==> config.mk <==
export PLATFORM = asap7
export DESIGN_NAME = branch_predict_ctrl_flat
export DESIGN_NICKNAME = d
export VERILOG_FILES = /design/src/rtl/branch_predict_ctrl_if.sv /design/src/rtl/branch_predict_ctrl.sv /design/src/flat_wrapper.sv
export SDC_FILE = /design/constraint.sdc
export NUM_CORES = 1
export LEC_CHECK = 0
export BUFFER_PORTS_ARGS = -buffer_cell BUFx2_ASAP7_75t_R
export CORE_MARGIN = 1.2
export CORE_UTILIZATION = 41
export CORNER = TC
export CTS_BUF_LIST = BUFx4_ASAP7_75t_R
export CTS_CLUSTER_SIZE = 28
export DETAILED_ROUTE_END_ITERATION = 8
export GPL_TIMING_DRIVEN = 1
export PLACE_DENSITY = 0.8
export REMOVE_ABC_BUFFERS = 1
export SYNTH_ARGS = -nofsm -noshare
export SYNTH_HDL_FRONTEND = slang
export SYNTH_SLANG_ARGS = --single-unit
==> constraint.sdc <==
# times in ps, capacitances in fF
create_clock -name Clk -period 445 [get_ports Clk]
set_input_delay 66.75 -clock Clk [delete_from_list [all_inputs] [get_ports Clk]]
set_output_delay 66.75 -clock Clk [all_outputs]
set_load 5 [all_outputs]
==> src/rtl/branch_predict_ctrl_if.sv <==
// Pipeline-side signal bundle for branch_predict_ctrl: IF prediction request/response,
// MEM resolution, and the redirect/flush/statistics outputs.
interface branch_predict_ctrl_if;
  logic [31:0] IF_PC;
  logic        IF_Is_Branch;
  logic [31:0] IF_Target;
  logic        Pred_Taken;
  logic [31:0] Pred_Next_PC;
  logic        MEM_Valid_Branch;
  logic [31:0] MEM_PC;
  logic        MEM_Taken;
  logic [31:0] MEM_Target;
  logic        MEM_Pred_Taken;
  logic        D_Bubble;
  logic        PC_Redirect;
  logic [31:0] Redirect_PC;
  logic        Flush_IF;
  logic        Flush_ID;
  logic        Flush_EX;
  logic [15:0] Branch_Count;
  logic [15:0] Mispredict_Count;

  modport master (
    output IF_PC, IF_Is_Branch, IF_Target,
    output MEM_Valid_Branch, MEM_PC, MEM_Taken, MEM_Target, MEM_Pred_Taken, D_Bubble,
    input  Pred_Taken, Pred_Next_PC, PC_Redirect, Redirect_PC,
    input  Flush_IF, Flush_ID, Flush_EX, Branch_Count, Mispredict_Count
  );

  modport slave (
    input  IF_PC, IF_Is_Branch, IF_Target,
    input  MEM_Valid_Branch, MEM_PC, MEM_Taken, MEM_Target, MEM_Pred_Taken, D_Bubble,
    output Pred_Taken, Pred_Next_PC, PC_Redirect, Redirect_PC,
    output Flush_IF, Flush_ID, Flush_EX, Branch_Count, Mispredict_Count
  );
endinterface

==> src/rtl/branch_predict_ctrl.sv <==
// 2-bit-counter branch predictor with mispredict redirect/flush and a recovery mask.
// Optional resolution/mispredict statistics counters are enabled by defining BP_STATS_EN.
module branch_predict_ctrl #(
  parameter int unsigned IDX_W     = 4,
  parameter int unsigned RECOVER_N = 3
) (
  input logic                  Clk,
  input logic                  reset,
  branch_predict_ctrl_if.slave bp
);
  localparam int unsigned DEPTH = 1 << IDX_W;

  typedef enum logic {IDLE, RECOVER} state_t;

  state_t           state;
  logic [2:0]       rc;
  logic [1:0]       pht [DEPTH];
  logic [IDX_W-1:0] if_idx;
  logic [IDX_W-1:0] mem_idx;
  logic             mis;
  logic             upd;

  assign if_idx  = bp.IF_PC[IDX_W+1:2];
  assign mem_idx = bp.MEM_PC[IDX_W+1:2];

  // Gated by reset so redirect/flush stay low for the whole time reset is held.
  assign mis = reset & (state == IDLE) & bp.MEM_Valid_Branch
             & (bp.MEM_Taken != bp.MEM_Pred_Taken);
  assign upd = (state == IDLE) & bp.MEM_Valid_Branch & ~bp.D_Bubble;

  always_comb begin
    bp.Pred_Taken   = bp.IF_Is_Branch & pht[if_idx][1];
    bp.Pred_Next_PC = bp.Pred_Taken ? bp.IF_Target : bp.IF_PC + 32'd4;
    bp.PC_Redirect  = mis;
    bp.Flush_IF     = mis;
    bp.Flush_ID     = mis;
    bp.Flush_EX     = mis;
    bp.Redirect_PC  = '0;
    if (mis)
      bp.Redirect_PC = bp.MEM_Taken ? bp.MEM_Target : bp.MEM_PC + 32'd4;
  end

  always_ff @(posedge Clk or negedge reset) begin
    if (!reset) begin
      state <= IDLE;
      rc    <= '0;
    end else begin
      case (state)
        IDLE: begin
          if (mis) begin
            state <= RECOVER;
            rc    <= 3'(RECOVER_N);
          end
        end
        RECOVER: begin
          if (!bp.D_Bubble) begin
            rc <= rc - 3'd1;
            if (rc == 3'd1)
              state <= IDLE;
          end
        end
        default: begin
          state <= IDLE;
          rc    <= '0;
        end
      endcase
    end
  end

  // Read-before-write: IF sees the old entry on a same-index update cycle.
  always_ff @(posedge Clk or negedge reset) begin
    if (!reset) begin
      for (int unsigned i = 0; i < DEPTH; i++)
        pht[i] <= 2'b01;
    end else if (upd) begin
      if (bp.MEM_Taken) begin
        if (pht[mem_idx] != 2'b11)
          pht[mem_idx] <= pht[mem_idx] + 2'b01;
      end else begin
        if (pht[mem_idx] != 2'b00)
          pht[mem_idx] <= pht[mem_idx] - 2'b01;
      end
    end
  end

`ifdef BP_STATS_EN
  logic [15:0] branch_cnt;
  logic [15:0] mispredict_cnt;

  always_ff @(posedge Clk or negedge reset) begin
    if (!reset) begin
      branch_cnt     <= '0;
      mispredict_cnt <= '0;
    end else begin
      if (upd && branch_cnt != '1)
        branch_cnt <= branch_cnt + 16'd1;
      if (mis && mispredict_cnt != '1)
        mispredict_cnt <= mispredict_cnt + 16'd1;
    end
  end

  assign bp.Branch_Count     = branch_cnt;
  assign bp.Mispredict_Count = mispredict_cnt;
`else
  assign bp.Branch_Count     = '0;
  assign bp.Mispredict_Count = '0;
`endif
endmodule

==> src/flat_wrapper.sv <==
// flat-port wrapper written by rule: the top's interface ports become plain ports
module branch_predict_ctrl_flat 
#(
  parameter int unsigned IDX_W     = 4,
  parameter int unsigned RECOVER_N = 3
)
  (Clk, reset, bp_IF_PC, bp_IF_Is_Branch, bp_IF_Target, bp_MEM_Valid_Branch, bp_MEM_PC, bp_MEM_Taken, bp_MEM_Target, bp_MEM_Pred_Taken, bp_D_Bubble, bp_Pred_Taken, bp_Pred_Next_PC, bp_PC_Redirect, bp_Redirect_PC, bp_Flush_IF, bp_Flush_ID, bp_Flush_EX, bp_Branch_Count, bp_Mispredict_Count);
  branch_predict_ctrl_if bp_i ();
  input logic Clk;
  input logic reset;
  input wire logic [$bits(bp_i.IF_PC)-1:0] bp_IF_PC;
  input wire logic [$bits(bp_i.IF_Is_Branch)-1:0] bp_IF_Is_Branch;
  input wire logic [$bits(bp_i.IF_Target)-1:0] bp_IF_Target;
  input wire logic [$bits(bp_i.MEM_Valid_Branch)-1:0] bp_MEM_Valid_Branch;
  input wire logic [$bits(bp_i.MEM_PC)-1:0] bp_MEM_PC;
  input wire logic [$bits(bp_i.MEM_Taken)-1:0] bp_MEM_Taken;
  input wire logic [$bits(bp_i.MEM_Target)-1:0] bp_MEM_Target;
  input wire logic [$bits(bp_i.MEM_Pred_Taken)-1:0] bp_MEM_Pred_Taken;
  input wire logic [$bits(bp_i.D_Bubble)-1:0] bp_D_Bubble;
  output wire logic [$bits(bp_i.Pred_Taken)-1:0] bp_Pred_Taken;
  output wire logic [$bits(bp_i.Pred_Next_PC)-1:0] bp_Pred_Next_PC;
  output wire logic [$bits(bp_i.PC_Redirect)-1:0] bp_PC_Redirect;
  output wire logic [$bits(bp_i.Redirect_PC)-1:0] bp_Redirect_PC;
  output wire logic [$bits(bp_i.Flush_IF)-1:0] bp_Flush_IF;
  output wire logic [$bits(bp_i.Flush_ID)-1:0] bp_Flush_ID;
  output wire logic [$bits(bp_i.Flush_EX)-1:0] bp_Flush_EX;
  output wire logic [$bits(bp_i.Branch_Count)-1:0] bp_Branch_Count;
  output wire logic [$bits(bp_i.Mispredict_Count)-1:0] bp_Mispredict_Count;
  assign bp_i.IF_PC = bp_IF_PC;
  assign bp_i.IF_Is_Branch = bp_IF_Is_Branch;
  assign bp_i.IF_Target = bp_IF_Target;
  assign bp_i.MEM_Valid_Branch = bp_MEM_Valid_Branch;
  assign bp_i.MEM_PC = bp_MEM_PC;
  assign bp_i.MEM_Taken = bp_MEM_Taken;
  assign bp_i.MEM_Target = bp_MEM_Target;
  assign bp_i.MEM_Pred_Taken = bp_MEM_Pred_Taken;
  assign bp_i.D_Bubble = bp_D_Bubble;
  assign bp_Pred_Taken = bp_i.Pred_Taken;
  assign bp_Pred_Next_PC = bp_i.Pred_Next_PC;
  assign bp_PC_Redirect = bp_i.PC_Redirect;
  assign bp_Redirect_PC = bp_i.Redirect_PC;
  assign bp_Flush_IF = bp_i.Flush_IF;
  assign bp_Flush_ID = bp_i.Flush_ID;
  assign bp_Flush_EX = bp_i.Flush_EX;
  assign bp_Branch_Count = bp_i.Branch_Count;
  assign bp_Mispredict_Count = bp_i.Mispredict_Count;
  branch_predict_ctrl #(.IDX_W(IDX_W), .RECOVER_N(RECOVER_N)) u_core (.Clk(Clk), .reset(reset), .bp(bp_i));
endmodule
Word level (Yosys, flattened, before mapping)

Cells that the tools add are included.

Input bits: 135
Memory bits (writable): 0
Latch bits: 0
Output and inout bits: 101
Bits in registers: 36
Memories kept: 0
Word-level logic and storage cells: 70
Memory bits (read-only): 0

Multiplexer cells: 23
Equal/unequal tests: 6
Div/mod/pow operators: 0
Reduce and logical (&&, ||, !) cells: 5
Add/subtract/negate cells: 5
Bitwise gates (word level): 10
$mul: 0
Magnitude comparators: 3
Shift operators: 0

Operators by type and width:

| operator                                                             | count |
|---|---|
| 32-bit 2-to-1 mux                                                    | 6 |
| 32-bit by 3-bit adder with 32-bit output, second input constant      | 2 |
| 32-bit bitwise mux                                                   | 2 |
| 2-bit binary-select mux with 4-bit select                            | 2 |
| 5-bit greater-or-equal comparator, second input constant             | 2 |
| 2-bit 2-to-1 mux                                                     | 5 |
| 4-bit NOT with 5-bit output                                          | 2 |
| 2-bit demux with 4-bit select                                        | 1 |
| 1-bit AND                                                            | 6 |
| 3-bit 2-to-1 mux                                                     | 2 |
| 2-bit != test, second input constant                                 | 3 |
| 3-bit case mux with 2 select lines                                   | 1 |
| 5-bit by 1-bit < comparator with 1-bit output, second input constant | 1 |
| 2-bit nonzero test                                                   | 2 |
| 3-bit by 1-bit == test with 1-bit output, second input constant      | 1 |
| 1-bit 2-to-1 mux                                                     | 3 |
| 3-bit AND reduction                                                  | 1 |
| 3-bit by 1-bit subtractor with 3-bit output, second input constant   | 1 |
| 2-bit by 1-bit adder with 2-bit output, second input constant        | 1 |
| 2-bit by 1-bit != test with 1-bit output, second input constant      | 1 |
| 1-bit NOT                                                            | 2 |
| 1-bit case mux with 2 select lines                                   | 1 |
| 2-bit AND reduction                                                  | 1 |
| 2-bit by 1-bit subtractor with 2-bit output, second input constant   | 1 |
| 2 further kinds                                                      | 2 |

Logic depth before layout (Yosys ltp)

Gate-level depths: netlist (run 1).

Depth in word-level cells: 8
Mapped depth: 11
Gate-level depth less buffers: 7

Worst setup path before layout (run 1)

Ideal clock, no wire load.

Kind: input port to output port
From: input port bp_IF_PC[2]
To: output port bp_Pred_Next_PC[31]
Stages: 8
Arrival: 382.4 ps
Slack: -4.1 ps
Buffers on the path: 1
Data required time: 378.2 ps
Cells stage by stage: BUFx2 > AND5x1 > AND5x1 > AND5x1 > AND5x1 > XNOR2x2 > NOR2x1 > AO21x1

Longest elaborated chain between the ends: 6
Elaborated cells on any way between the ends: 7
Those cells by class: add/sub (1); mux (4); bitwise (2)

Ends and longest elaborated chain:

| element                                                                          | line                      | RTL |
|---|---|---|
| start: declaration                                                               | flat_wrapper.sv:11        | `input wire logic [$bits(bp_i.IF_PC)-1:0] bp_IF_PC;` |
| branches (longest 5 deep; another with 32-bit by 3-bit adder with 32-bit output) | n/a                       |  |
| 32-bit 2-to-1 mux *                                                              | branch_predict_ctrl.sv:33 | `bp.Pred_Next_PC = bp.Pred_Taken ? bp.IF_Target : bp.IF_PC + 32'd4;` |
| end: declaration                                                                 | flat_wrapper.sv:21        | `output wire logic [$bits(bp_i.Pred_Next_PC)-1:0] bp_Pred_Next_PC;` |

Mark *: on every way between the ends. The select of a mux whose other input is x is not followed.

Worst setup path after layout (run 1)

From: input port bp_IF_PC[3]
To: output port bp_Pred_Next_PC[30]

Same word-level chain as after synthesis.

==> results.yml, run 1 <==
power_and_ir_drop:
  seqPwrFrac: 0.283
  p_switching_w: 0.000266
  irDropWorstVdd_mv: 1.81
  p_comb_frac: 0.624
  power_w: 0.000627
  internal-power_w: 0.000360
  clockPowerShare: 0.093
  p_per_area_nw_per_um2: 6350
  p_leak_nw: 78.3
  switching_share: 0.425
setup_path:
  critPathMaxStageDelay_ps: 55
  rr_worst_depth: 10
  slowest_stage: "AND5x1"
  worstSetupPathType: "input port to primary output"
  r2r-start: "u_core.pht[9]$_DFFE_PN0P_"
  r2r_end: "u_core.pht[23]$_DFFE_PN0P_"
  cp_common_cell: "AND5x1"
  path_cells: "BUFx2 -> AND5x1 -> AND5x1 -> AND4x1 -> AND5x1 -> XNOR2x2 -> NOR2x1 -> AO21x1 -> BUFx2"
  critPathLaunchType: "input port"
  crit_arrival_ps: 375
  worstPathMaxFanout: 6
  end_kind: "primary output"
  required_ps: 378
  reg2reg_setup_slack_ps: 87
sta:
  final_max_slew_viol_count: 0
  setup_viol: 0
  finalHoldViolCount: 0
  tightest_slew_ps: 127
  rsz0062_at_grt: "true"
  min_period_ps: 441
  fin_skew_ps: 3.93
  relSlewSlack: 0.602
  fin_crit_sh: 0.992
  max_freq_mhz: 2270
yosys:
  synth_top_cell_area_share: 0.177
  synth_top_area_cell: "DFFASRHQNx1"
  ys_seq_area_frac: 0.177
  synthTopCellsByArea: "DFFASRHQNx1 (18%), XNOR2x2 (9.1%), BUFx2 (6.9%)"
  synth_area_per_cell_um2: 0.118
  async_reset_ff_frac: 1.00
  synthCells: 653
  ys_ff_latch: 36
  synthFlopType: "DFFASRHQNx1"
  yosysUniqueCellTypes: 38
  yosysWarnings: 1
  synth_area_um2: 77.2
clock_tree:
  numCtsBuffers: 5
  cts_tree: "built"
  cts.sinks: 36
  holdBufCountCts: 0
  clk_path_buf_depth: 2
  clk_pin_slew_ps: 25
  clk_latency_ps: 58
  htreeDepth: 2
  root_buffer: "BUFx4"
die:
  core_area_um2: 184
  dieArea_um2: 260
  num_rows: 50
  start_util: 0.419
  ios: 236
  die_y_um: 16.1
  chipWidth_um: 16.1
global_routing:
  first_global_vias: 6419
  grt_pass1_wl_um: 3190
  grt_overflow: 0
  grt_max_degree: 45
  grt_usage: 0.0924
drt:
  ant_nets: 0
  dr.pass1.iters: 4
  wl_per_cell_um: 2.08
  drtIter0Drc: 134
  vias_per_cell: 7.06
  vias: 7117
  drt-total-wl_um: 2090
  drc: 0
cells_and_area:
  finish.utilization: 0.535
  diodes: 0
  layout_common_cells: "BUFx2 (200), NAND2x1 (56)"
  drive_gt1_frac: 0.519
  final_nets: 1042
  area_growth_pct: 27.8
  layout_commonest_cell: "BUFx2"
flow_run:
  cap_violations: 0
place:
  place_hpwl_um: 1690
  io_buffers: 203
  gp_congestion: 0.607
outcome:
  status: "completed"
min_path:
  hp-class: "input port to async pin"
-- critical path, delay by kind of cell --
| kind | cells | cell delay (ps) |
|---|---|---|
| simple gates | 5 | 204 |
| buf+inv | 2 | 49 |
| xor+xnor | 1 | 37 |
| compound gates | 1 | 16 |
-- cells in the mapped netlist, types with 2 or more instances --
library cell,number
AND3x1,30
OAI21x1,4
OA31x2,11
OA33x2,4
OA211x2,44
AO21x1,38
BUFx2,73
OR4x1,4
XOR2x1,3
XNOR2x2,44
NAND3x1,2
OR2x2,15
OA21x2,38
AO32x1,2
AND4x1,15
INVx1,46
NOR2x1,41
AND5x2,2
AOI21x1,9
AO221x1,2
NAND2x1,56
AOI22x1,2
AND2x2,28
BUFx3,5
OR3x1,37
AND5x1,15
AOI211x1,28
DFFASRHQNx1,36
NOR3x1,3
XOR2x2,8
-- layer usage --
metal	up-vias	GRT usage	wire length, um
M6	0	0	0
M5	0	0.0174	43
M4	62	0.0605	394
M7	-	0	0
M3	576	0.171	916
M1	2726	-	-
M2	3753	0.203	739
-- how the worst max path moves through the flow --
stage / start / end / slack (ps) / cells after the start
floorplan: u_core.pht[25]$_DFFE_PN0P_ / bp_Pred_Next_PC[0] / -1 / 7
global placement: bp_MEM_PC[3] / bp_Redirect_PC[28] / -5 / 9
detailed placement: bp_MEM_PC[3] / bp_Redirect_PC[28] / -5 / 9
CTS: u_core.pht[9]$_DFFE_PN0P_ / bp_Pred_Next_PC[20] / -0.4 / 9
global route: u_core.pht[9]$_DFFE_PN0P_ / bp_Pred_Next_PC[20] / -3 / 9
finish: bp_IF_PC[3] / bp_Pred_Next_PC[30] / 4 / 9
-- power groups by stage --
stage | combinational, W | sequential [W] | clock, W
floorplan | 0.000274 | 0.000176 | 0
global placement | 0.000372 | 0.000182 | 0
detailed placement | 0.000374 | 0.000182 | 0
CTS | 0.000384 | 0.000178 | 0.0000588
global route | 0.000406 | 0.000180 | 0.0000624
finish | 0.000391 | 0.000177 | 0.0000585
-- metrics by stage --
| step | hold WS (ps) | instance area [um2] | instances | TNS (ps) | setup slack (ps) |
|---|---|---|---|---|---|
| after detailed placement | 58.9 | 96.6 | 991 | -4.55 | -4.55 |
| final | 44.6 | 98.6 | 1008 | 0 | 3.55 |
| after global routing | 46.8 | 98.6 | 1008 | -12.3 | -2.78 |
| after floorplan | 40.1 | 74.2 | 640 | -4.46 | -1.49 |
| after global placement | 57.7 | 96.6 | 991 | -5.05 | -5.05 |
| after CTS | 46.2 | 97.8 | 1003 | -0.419 | -0.419 |
-- flip-flops by register name, indices dropped and copies added, names as in the netlist --
| register | count |
|---|---|
| u_core.state | 1 |
| u_core.rc | 3 |
| u_core.pht | 32 |
-- area by class of cell --
type                            instances  area [um2]
Tie cell                               68        2.97
Clock buffer                            5       0.510
Clock inverter                          3       0.219
Sequential cell                        36        13.6
Timing Repair Buffer                  258        20.4
Multi-Input combinational cell        492        55.9
Tap cell                              100        2.92
Fill cell                             975        85.8
Inverter                               46        2.04
-- repair_timing --
item | in CTS | in global routing
resized for setup | 5 | 12
pin swaps | 2 | 4
setup buffers | 3 | 1
gates cloned | 1 | 4
endpoints found under the setup margin | 30 | 47
-- cells by family after synthesis --
| group | synth area share |
|---|---|
| compound gates | 0.297 |
| other cells | 0.00113 |
| xor+xnor | 0.115 |
| buf+inv | 0.103 |
| simple gates | 0.308 |
| flops | 0.177 |
(Power assumes the default switching activity.)
==> run 2: changes to the inputs <==
--- a/config.mk
+++ b/config.mk
@@ -6,6 +6,7 @@
 export NUM_CORES = 1
 export LEC_CHECK = 0
 export BUFFER_PORTS_ARGS = -buffer_cell BUFx2_ASAP7_75t_R
+export CORE_ASPECT_RATIO = 0.7
 export CORE_MARGIN = 1.2
 export CORE_UTILIZATION = 41
 export CORNER = TC
==> run 2 against run 1 <==
Against the previous run:
- flip-flop and latch count unchanged
- global-route usage is 0.15 points lower
- combinational power about the same
- largest cell class unchanged
- critical path type is now flip-flop to primary output
- power rose by 0.58%
- maximum frequency shrank 0.20%
- via count is 0.21% higher
- register-to-register slack lost 14 ps
- sequential share of layout area increased by 0.15 points
- clock power grew 4.6%
- sequential power is essentially flat
- first-iteration DRC count up 63%
- cell count shrank 2.9%
==> results.yml, run 2 (synthesis results as in run 1) <==
die:
  dieArea_um2: 261
  ios: 236
  die_y_um: 13.9
  num_rows: 41
  start_util: 0.428
  chipWidth_um: 18.8
  core_area_um2: 181
sta:
  final_max_slew_viol_count: 0
  fin_skew_ps: 3.12
  min_period_ps: 442
  rsz0062_at_grt: "true"
  tightest_slew_ps: 136
  setup_viol: 0
  finalHoldViolCount: 0
  relSlewSlack: 0.574
  max_freq_mhz: 2260
  setup_ws_ps: 2.66
  fin_crit_sh: 0.994
setup_path:
  rr_worst_depth: 8
  crit_arrival_ps: 376
  end_kind: "primary output"
  critPathMaxStageDelay_ps: 72
  worstSetupPathType: "flip-flop to primary output"
  reg2reg_setup_slack_ps: 73
  r2r-start: "u_core.pht[25]$_DFFE_PN0P_"
  path_buf_inv: 2
  cp-startpoint: "u_core.pht[29]$_DFFE_PN0P_"
  crit_path_end: "bp_Pred_Next_PC[0]"
  slowest_stage: "DFFASRHQNx1"
  cp_common_cell: "OA211x2"
  path_depth: 9
  worstPathMaxFanout: 8
  path_delay_family: "compound AO/OA/AOI/OAI gates"
  path_cells: "NAND2x1 -> OA211x2 -> OR3x1 -> OA211x2 -> OA21x2 -> BUFx6f -> AND2x4 -> AO21x1 -> BUFx3"
  critPathLaunchType: "flip-flop"
  required_ps: 378
  r2r_end: "u_core.pht[23]$_DFFE_PN0P_"
clock_tree:
  htreeDepth: 2
  clk_latency_ps: 57
  root_buffer: "BUFx4"
  clk_pin_slew_ps: 24
  cts.sinks: 36
  holdBufCountCts: 0
  numCtsBuffers: 5
  cts_tree: "built"
  clk_path_buf_depth: 2
power_and_ir_drop:
  irDropWorstVdd_mv: 2.14
  p_comb_frac: 0.617
  switching_share: 0.429
  p_per_area_nw_per_um2: 6460
  internal-power_w: 0.000360
  p_leak_nw: 77.9
  p_switching_w: 0.000271
  clockPowerShare: 0.097
  seqPwrFrac: 0.286
drt:
  drtIter0Drc: 219
  ant_nets: 0
  dr.pass1.iters: 5
  vias: 7132
  drt-total-wl_um: 2110
  wl_per_cell_um: 2.15
  vias_per_cell: 7.28
  drc: 0
flow_run:
  cap_violations: 0
global_routing:
  grt_overflow: 0
  grt_pass1_wl_um: 3120
  grt_usage: 0.0908
  first_global_vias: 6230
  grt_max_degree: 39
cells_and_area:
  reg.largest.list: "u_core.pht x32, u_core.rc x3, u_core.state x1"
  diodes: 0
  finish.utilization: 0.541
  max_flop_register: "u_core.pht"
  drive_gt1_frac: 0.517
  area_growth_pct: 26.4
  largest_register_ffs: 32
  layout_commonest_cell: "BUFx2"
  layout_common_cells: "BUFx2 (191), NAND2x1 (56), BUFx3 (45)"
  final_nets: 1031
place:
  gp_congestion: 0.596
  io_buffers: 203
  place_ws_ps: -14.5
  place_hpwl_um: 1680
outcome:
  status: "completed"
min_path:
  hp-class: "input port to async pin"
run 2: changes by cell type in the layout (fill, tap and decap cells not counted), sizes merged:
| cell | previous run | this run |
|---|---|---|
| INV | 49 | 48 |
| BUF | 263 | 254 |
| OA21 | 40 | 39 |
run 2: repair_timing:
action | CTS | global route
resized for setup | 7 | 25
cloned | 0 | 4
setup buffers | 3 | 3
endpoints found under the setup margin | 29 | 41
pin swaps | 3 | 13
run 2: layout make-up:
| cell class | count | area (um2) |
|---|---|---|
| tie cells | 68 | 2.97 |
| inverters | 46 | 2.04 |
| fillers | 961 | 82.9 |
| flip-flops and latches | 36 | 13.6 |
| well taps | 82 | 2.39 |
| multi-input cells | 491 | 56.1 |
| clock inverters | 2 | 0.146 |
| repair buffers | 248 | 19.7 |
| clock buffers | 6 | 0.612 |
run 2: worst min path at each step:
| stage | to | slack [ps] | startpoint |
|---|---|---|---|
| 3_5_place_dp | u_core.pht[28]$_DFFE_PN1P_ | 58 | u_core.pht[28]$_DFFE_PN1P_ |
| 5_1_grt | u_core.pht[25]$_DFFE_PN0P_ | 44 | reset |
| 4_1_cts | u_core.pht[25]$_DFFE_PN0P_ | 43 | reset |
| 6_report | u_core.pht[25]$_DFFE_PN0P_ | 42 | reset |
| 3_3_place_gp | u_core.pht[28]$_DFFE_PN1P_ | 58 | u_core.pht[28]$_DFFE_PN1P_ |
| 2_1_floorplan | u_core.pht[0]$_DFFE_PN1P_ | 40 | reset |
run 2: power groups by stage:
stage | combinational, W | sequential (W) | clock [W]
final | 0.000389 | 0.000180 | 0.0000612
after global routing | 0.000404 | 0.000183 | 0.0000644
after CTS | 0.000378 | 0.000180 | 0.0000611
after detailed placement | 0.000371 | 0.000184 | 0
after global placement | 0.000369 | 0.000183 | 0
after floorplan | 0.000274 | 0.000176 | 0
run 2: routing by layer:
metal,wire [um],vias up,share of wire,global-route usage
M1,-,2702,-,-
M2,765,3683,0.36,0.231
M3,848,626,0.40,0.147
M4,378,121,0.18,0.0423
M5,114,0,0.054,0.0310
M6,0,0,0,0
M7,0,-,0,0
run 2: metrics by stage:
| stage | cell area, um2 | hold slack [ps] | setup TNS [ps] | cells | power, W |
|---|---|---|---|---|---|
| 2_1_floorplan | 74.2 | 40.1 | -4.46 | 640 | 0.000450 |
| 3_3_place_gp | 94.9 | 57.6 | -37.6 | 961 | 0.000552 |
| 3_5_place_dp | 94.9 | 58.5 | -44.7 | 961 | 0.000555 |
| 4_1_cts | 96.2 | 42.8 | -14.9 | 972 | 0.000619 |
| 5_1_grt | 97.6 | 43.8 | -16.2 | 979 | 0.000651 |
| 6_report | 97.6 | 42.0 | 0 | 979 | 0.000630 |
run 2: worst reg2reg max path, stage delays in order (launching register included):
cell	delay, ps
DFFASRHQNx1	73
BUFx3	28
NAND2x1	9
OA211x2	41
OA33x2	41
AND2x2	30
OR3x1	57
NAND3x2	40
OA31x2	37
==> run 3: changes to the inputs <==
--- a/config.mk
+++ b/config.mk
@@ -8,13 +8,13 @@
 export BUFFER_PORTS_ARGS = -buffer_cell BUFx2_ASAP7_75t_R
 export CORE_ASPECT_RATIO = 0.7
 export CORE_MARGIN = 1.2
-export CORE_UTILIZATION = 41
+export CORE_UTILIZATION = 47
 export CORNER = TC
 export CTS_BUF_LIST = BUFx4_ASAP7_75t_R
 export CTS_CLUSTER_SIZE = 28
 export DETAILED_ROUTE_END_ITERATION = 8
 export GPL_TIMING_DRIVEN = 1
-export PLACE_DENSITY = 0.8
+export PLACE_DENSITY = 0.88
 export REMOVE_ABC_BUFFERS = 1
 export SYNTH_ARGS = -nofsm -noshare
 export SYNTH_HDL_FRONTEND = slang
==> run 3 against run 2 <==
Against the previous run:
- largest power group unchanged
- sequential share of layout area hardly changed
- first-iteration DRC count fell by 46%
- utilization grew 6.9 points
- die area down 11%
- highest routed layer is now M6
- cell area grew 0.16%
==> results.yml, run 3 (synthesis results as in run 1) <==
cells_and_area:
  layout_commonest_cell: "BUFx2"
  reg.largest.list: "u_core.pht x32, u_core.rc x3, u_core.state x1"
  layout_common_cells: "BUFx2 (182), BUFx3 (63), NAND2x1 (56)"
  fin_area_um2: 97.7
  diodes: 0
  area_growth_pct: 26.6
  final_nets: 1039
  largest_register_ffs: 32
  drive_gt1_frac: 0.518
  max_flop_register: "u_core.pht"
sta:
  fin_skew_ps: 3.97
  fin_crit_sh: 0.997
  finalSetupTns_ps: 0
  max_freq_mhz: 2250
  relSlewSlack: 0.533
  tightest_slew_ps: 149
  rsz0062_at_grt: "true"
  finalHoldViolCount: 0
  setup_viol: 0
  final_max_slew_viol_count: 0
  min_period_ps: 444
die:
  chipWidth_um: 17.7
  num_rows: 39
  dieArea_um2: 232
  start_util: 0.481
  core_area_um2: 160
  die_y_um: 13.1
  ios: 236
clock_tree:
  clk_path_buf_depth: 2
  numCtsBuffers: 5
  cts_tree: "built"
  cts.sinks: 36
  holdBufCountCts: 0
  clk_latency_ps: 59
  clk_pin_slew_ps: 26
  root_buffer: "BUFx4"
  htreeDepth: 2
global_routing:
  grt_pass1_wl_um: 3220
  grt_max_degree: 37
  first_global_vias: 6504
  grt_overflow: 0
  grt_usage: 0.104
power_and_ir_drop:
  irDropWorstVdd_mv: 2.74
  power_w: 0.000634
  p_per_area_nw_per_um2: 6480
  p_leak_nw: 78.2
setup_path:
  rr_worst_depth: 8
  end_kind: "primary output"
  worstPathMaxFanout: 5
  reg2reg_setup_slack_ps: 79
  required_ps: 378
  worstSetupPathType: "flip-flop to primary output"
  r2r-start: "u_core.pht[25]$_DFFE_PN0P_"
  critPathLaunchType: "flip-flop"
  r2r_end: "u_core.pht[15]$_DFFE_PN0P_"
  crit_arrival_ps: 377
place:
  gp_congestion: 0.614
  post_dp_cell_area_um2: 95.8
  place_hpwl_um: 1730
  io_buffers: 203
drt:
  vias: 7345
  wl_per_cell_um: 2.17
  drtIter0Drc: 118
  drc: 0
  vias_per_cell: 7.47
  ant_nets: 0
  dr.pass1.iters: 4
  drt-total-wl_um: 2130
outcome:
  status: "completed"
min_path:
  hp-class: "input port to async pin"
flow_run:
  cap_violations: 0
[run 3: cell count changes in the layout (fill, tap and decap cells not counted), moves of 2 or more]
cell	previous run	this run
BUFx2	191	182
AND2x4	3	0
BUFx4f	2	0
AND2x2	25	28
BUFx3	45	63
[run 3: worst max path at each step]
stage | to | from | cells after the start | slack [ps]
3_5_place_dp | bp_Redirect_PC[28] | bp_MEM_PC[3] | 9 | 1
4_1_cts | bp_Pred_Next_PC[9] | u_core.pht[11]$_DFFE_PN0P_ | 9 | 0.2
5_1_grt | bp_Pred_Next_PC[18] | u_core.pht[29]$_DFFE_PN0P_ | 9 | -4
6_report | bp_Pred_Next_PC[18] | u_core.pht[29]$_DFFE_PN0P_ | 9 | 1
3_3_place_gp | bp_Redirect_PC[28] | bp_MEM_PC[3] | 9 | 2
2_1_floorplan | bp_Pred_Next_PC[0] | u_core.pht[25]$_DFFE_PN0P_ | 7 | -1
[run 3: final cells by class]
cell class | count | area [um2]
inverter | 46 | 2.04
timing repair buffer | 255 | 20.2
multi-input combinational | 492 | 55.8
tap | 78 | 2.27
clock inverter | 3 | 0.277
fill | 821 | 62.6
clock buffer | 5 | 0.510
sequential | 36 | 13.6
tie | 68 | 2.97
[run 3: per-layer routing]
metal | routed length (um) | share of wire | vias up | track usage
M7 | 0 | 0 | - | 0
M6 | 5 | 0.0023 | 0 | 0
M5 | 107 | 0.050 | 9 | 0.0308
M4 | 336 | 0.16 | 144 | 0.0496
M3 | 916 | 0.43 | 674 | 0.183
M2 | 763 | 0.36 | 3800 | 0.246
M1 | - | - | 2718 | -
[run 3: where the power goes]
| group | switching (W) | internal [W] |
|---|---|---|
| Clock | 0.0000393 | 0.0000240 |
| Combinational | 0.000203 | 0.000187 |
| Sequential | 0.0000328 | 0.000147 |
| Total | 0.000276 | 0.000358 |
[run 3: worst max-delay path, stage by stage, from the launching register on]
cell         delay (ps)
DFFASRHQNx1          74
NAND2x1              13
OA211x2              37
OR3x1                28
OA211x2              42
OA21x2               37
BUFx3                28
NOR2x1               13
AO21x1               17
BUFx2                27
[run 3: stage by stage]
| stage | hold WS [ps] | instances | utilization | setup WS [ps] |
|---|---|---|---|---|
| 6_report | 38.6 | 983 | 0.610 | 1.20 |
| 3_5_place_dp | 58.6 | 966 | 0.597 | 1.04 |
| 2_1_floorplan | 40.1 | 640 | - | -1.49 |
| 5_1_grt | 43.3 | 983 | 0.610 | -4.38 |
| 3_3_place_gp | 57.4 | 966 | 0.597 | 1.53 |
| 4_1_cts | 44.8 | 980 | 0.606 | 0.213 |
[run 3: timing repair]
item	in CTS	in global routing
gates resized for setup	1	26
pin swaps	1	4
setup buffers	5	0
cloned	1	3
setup endpoints to repair	43	42
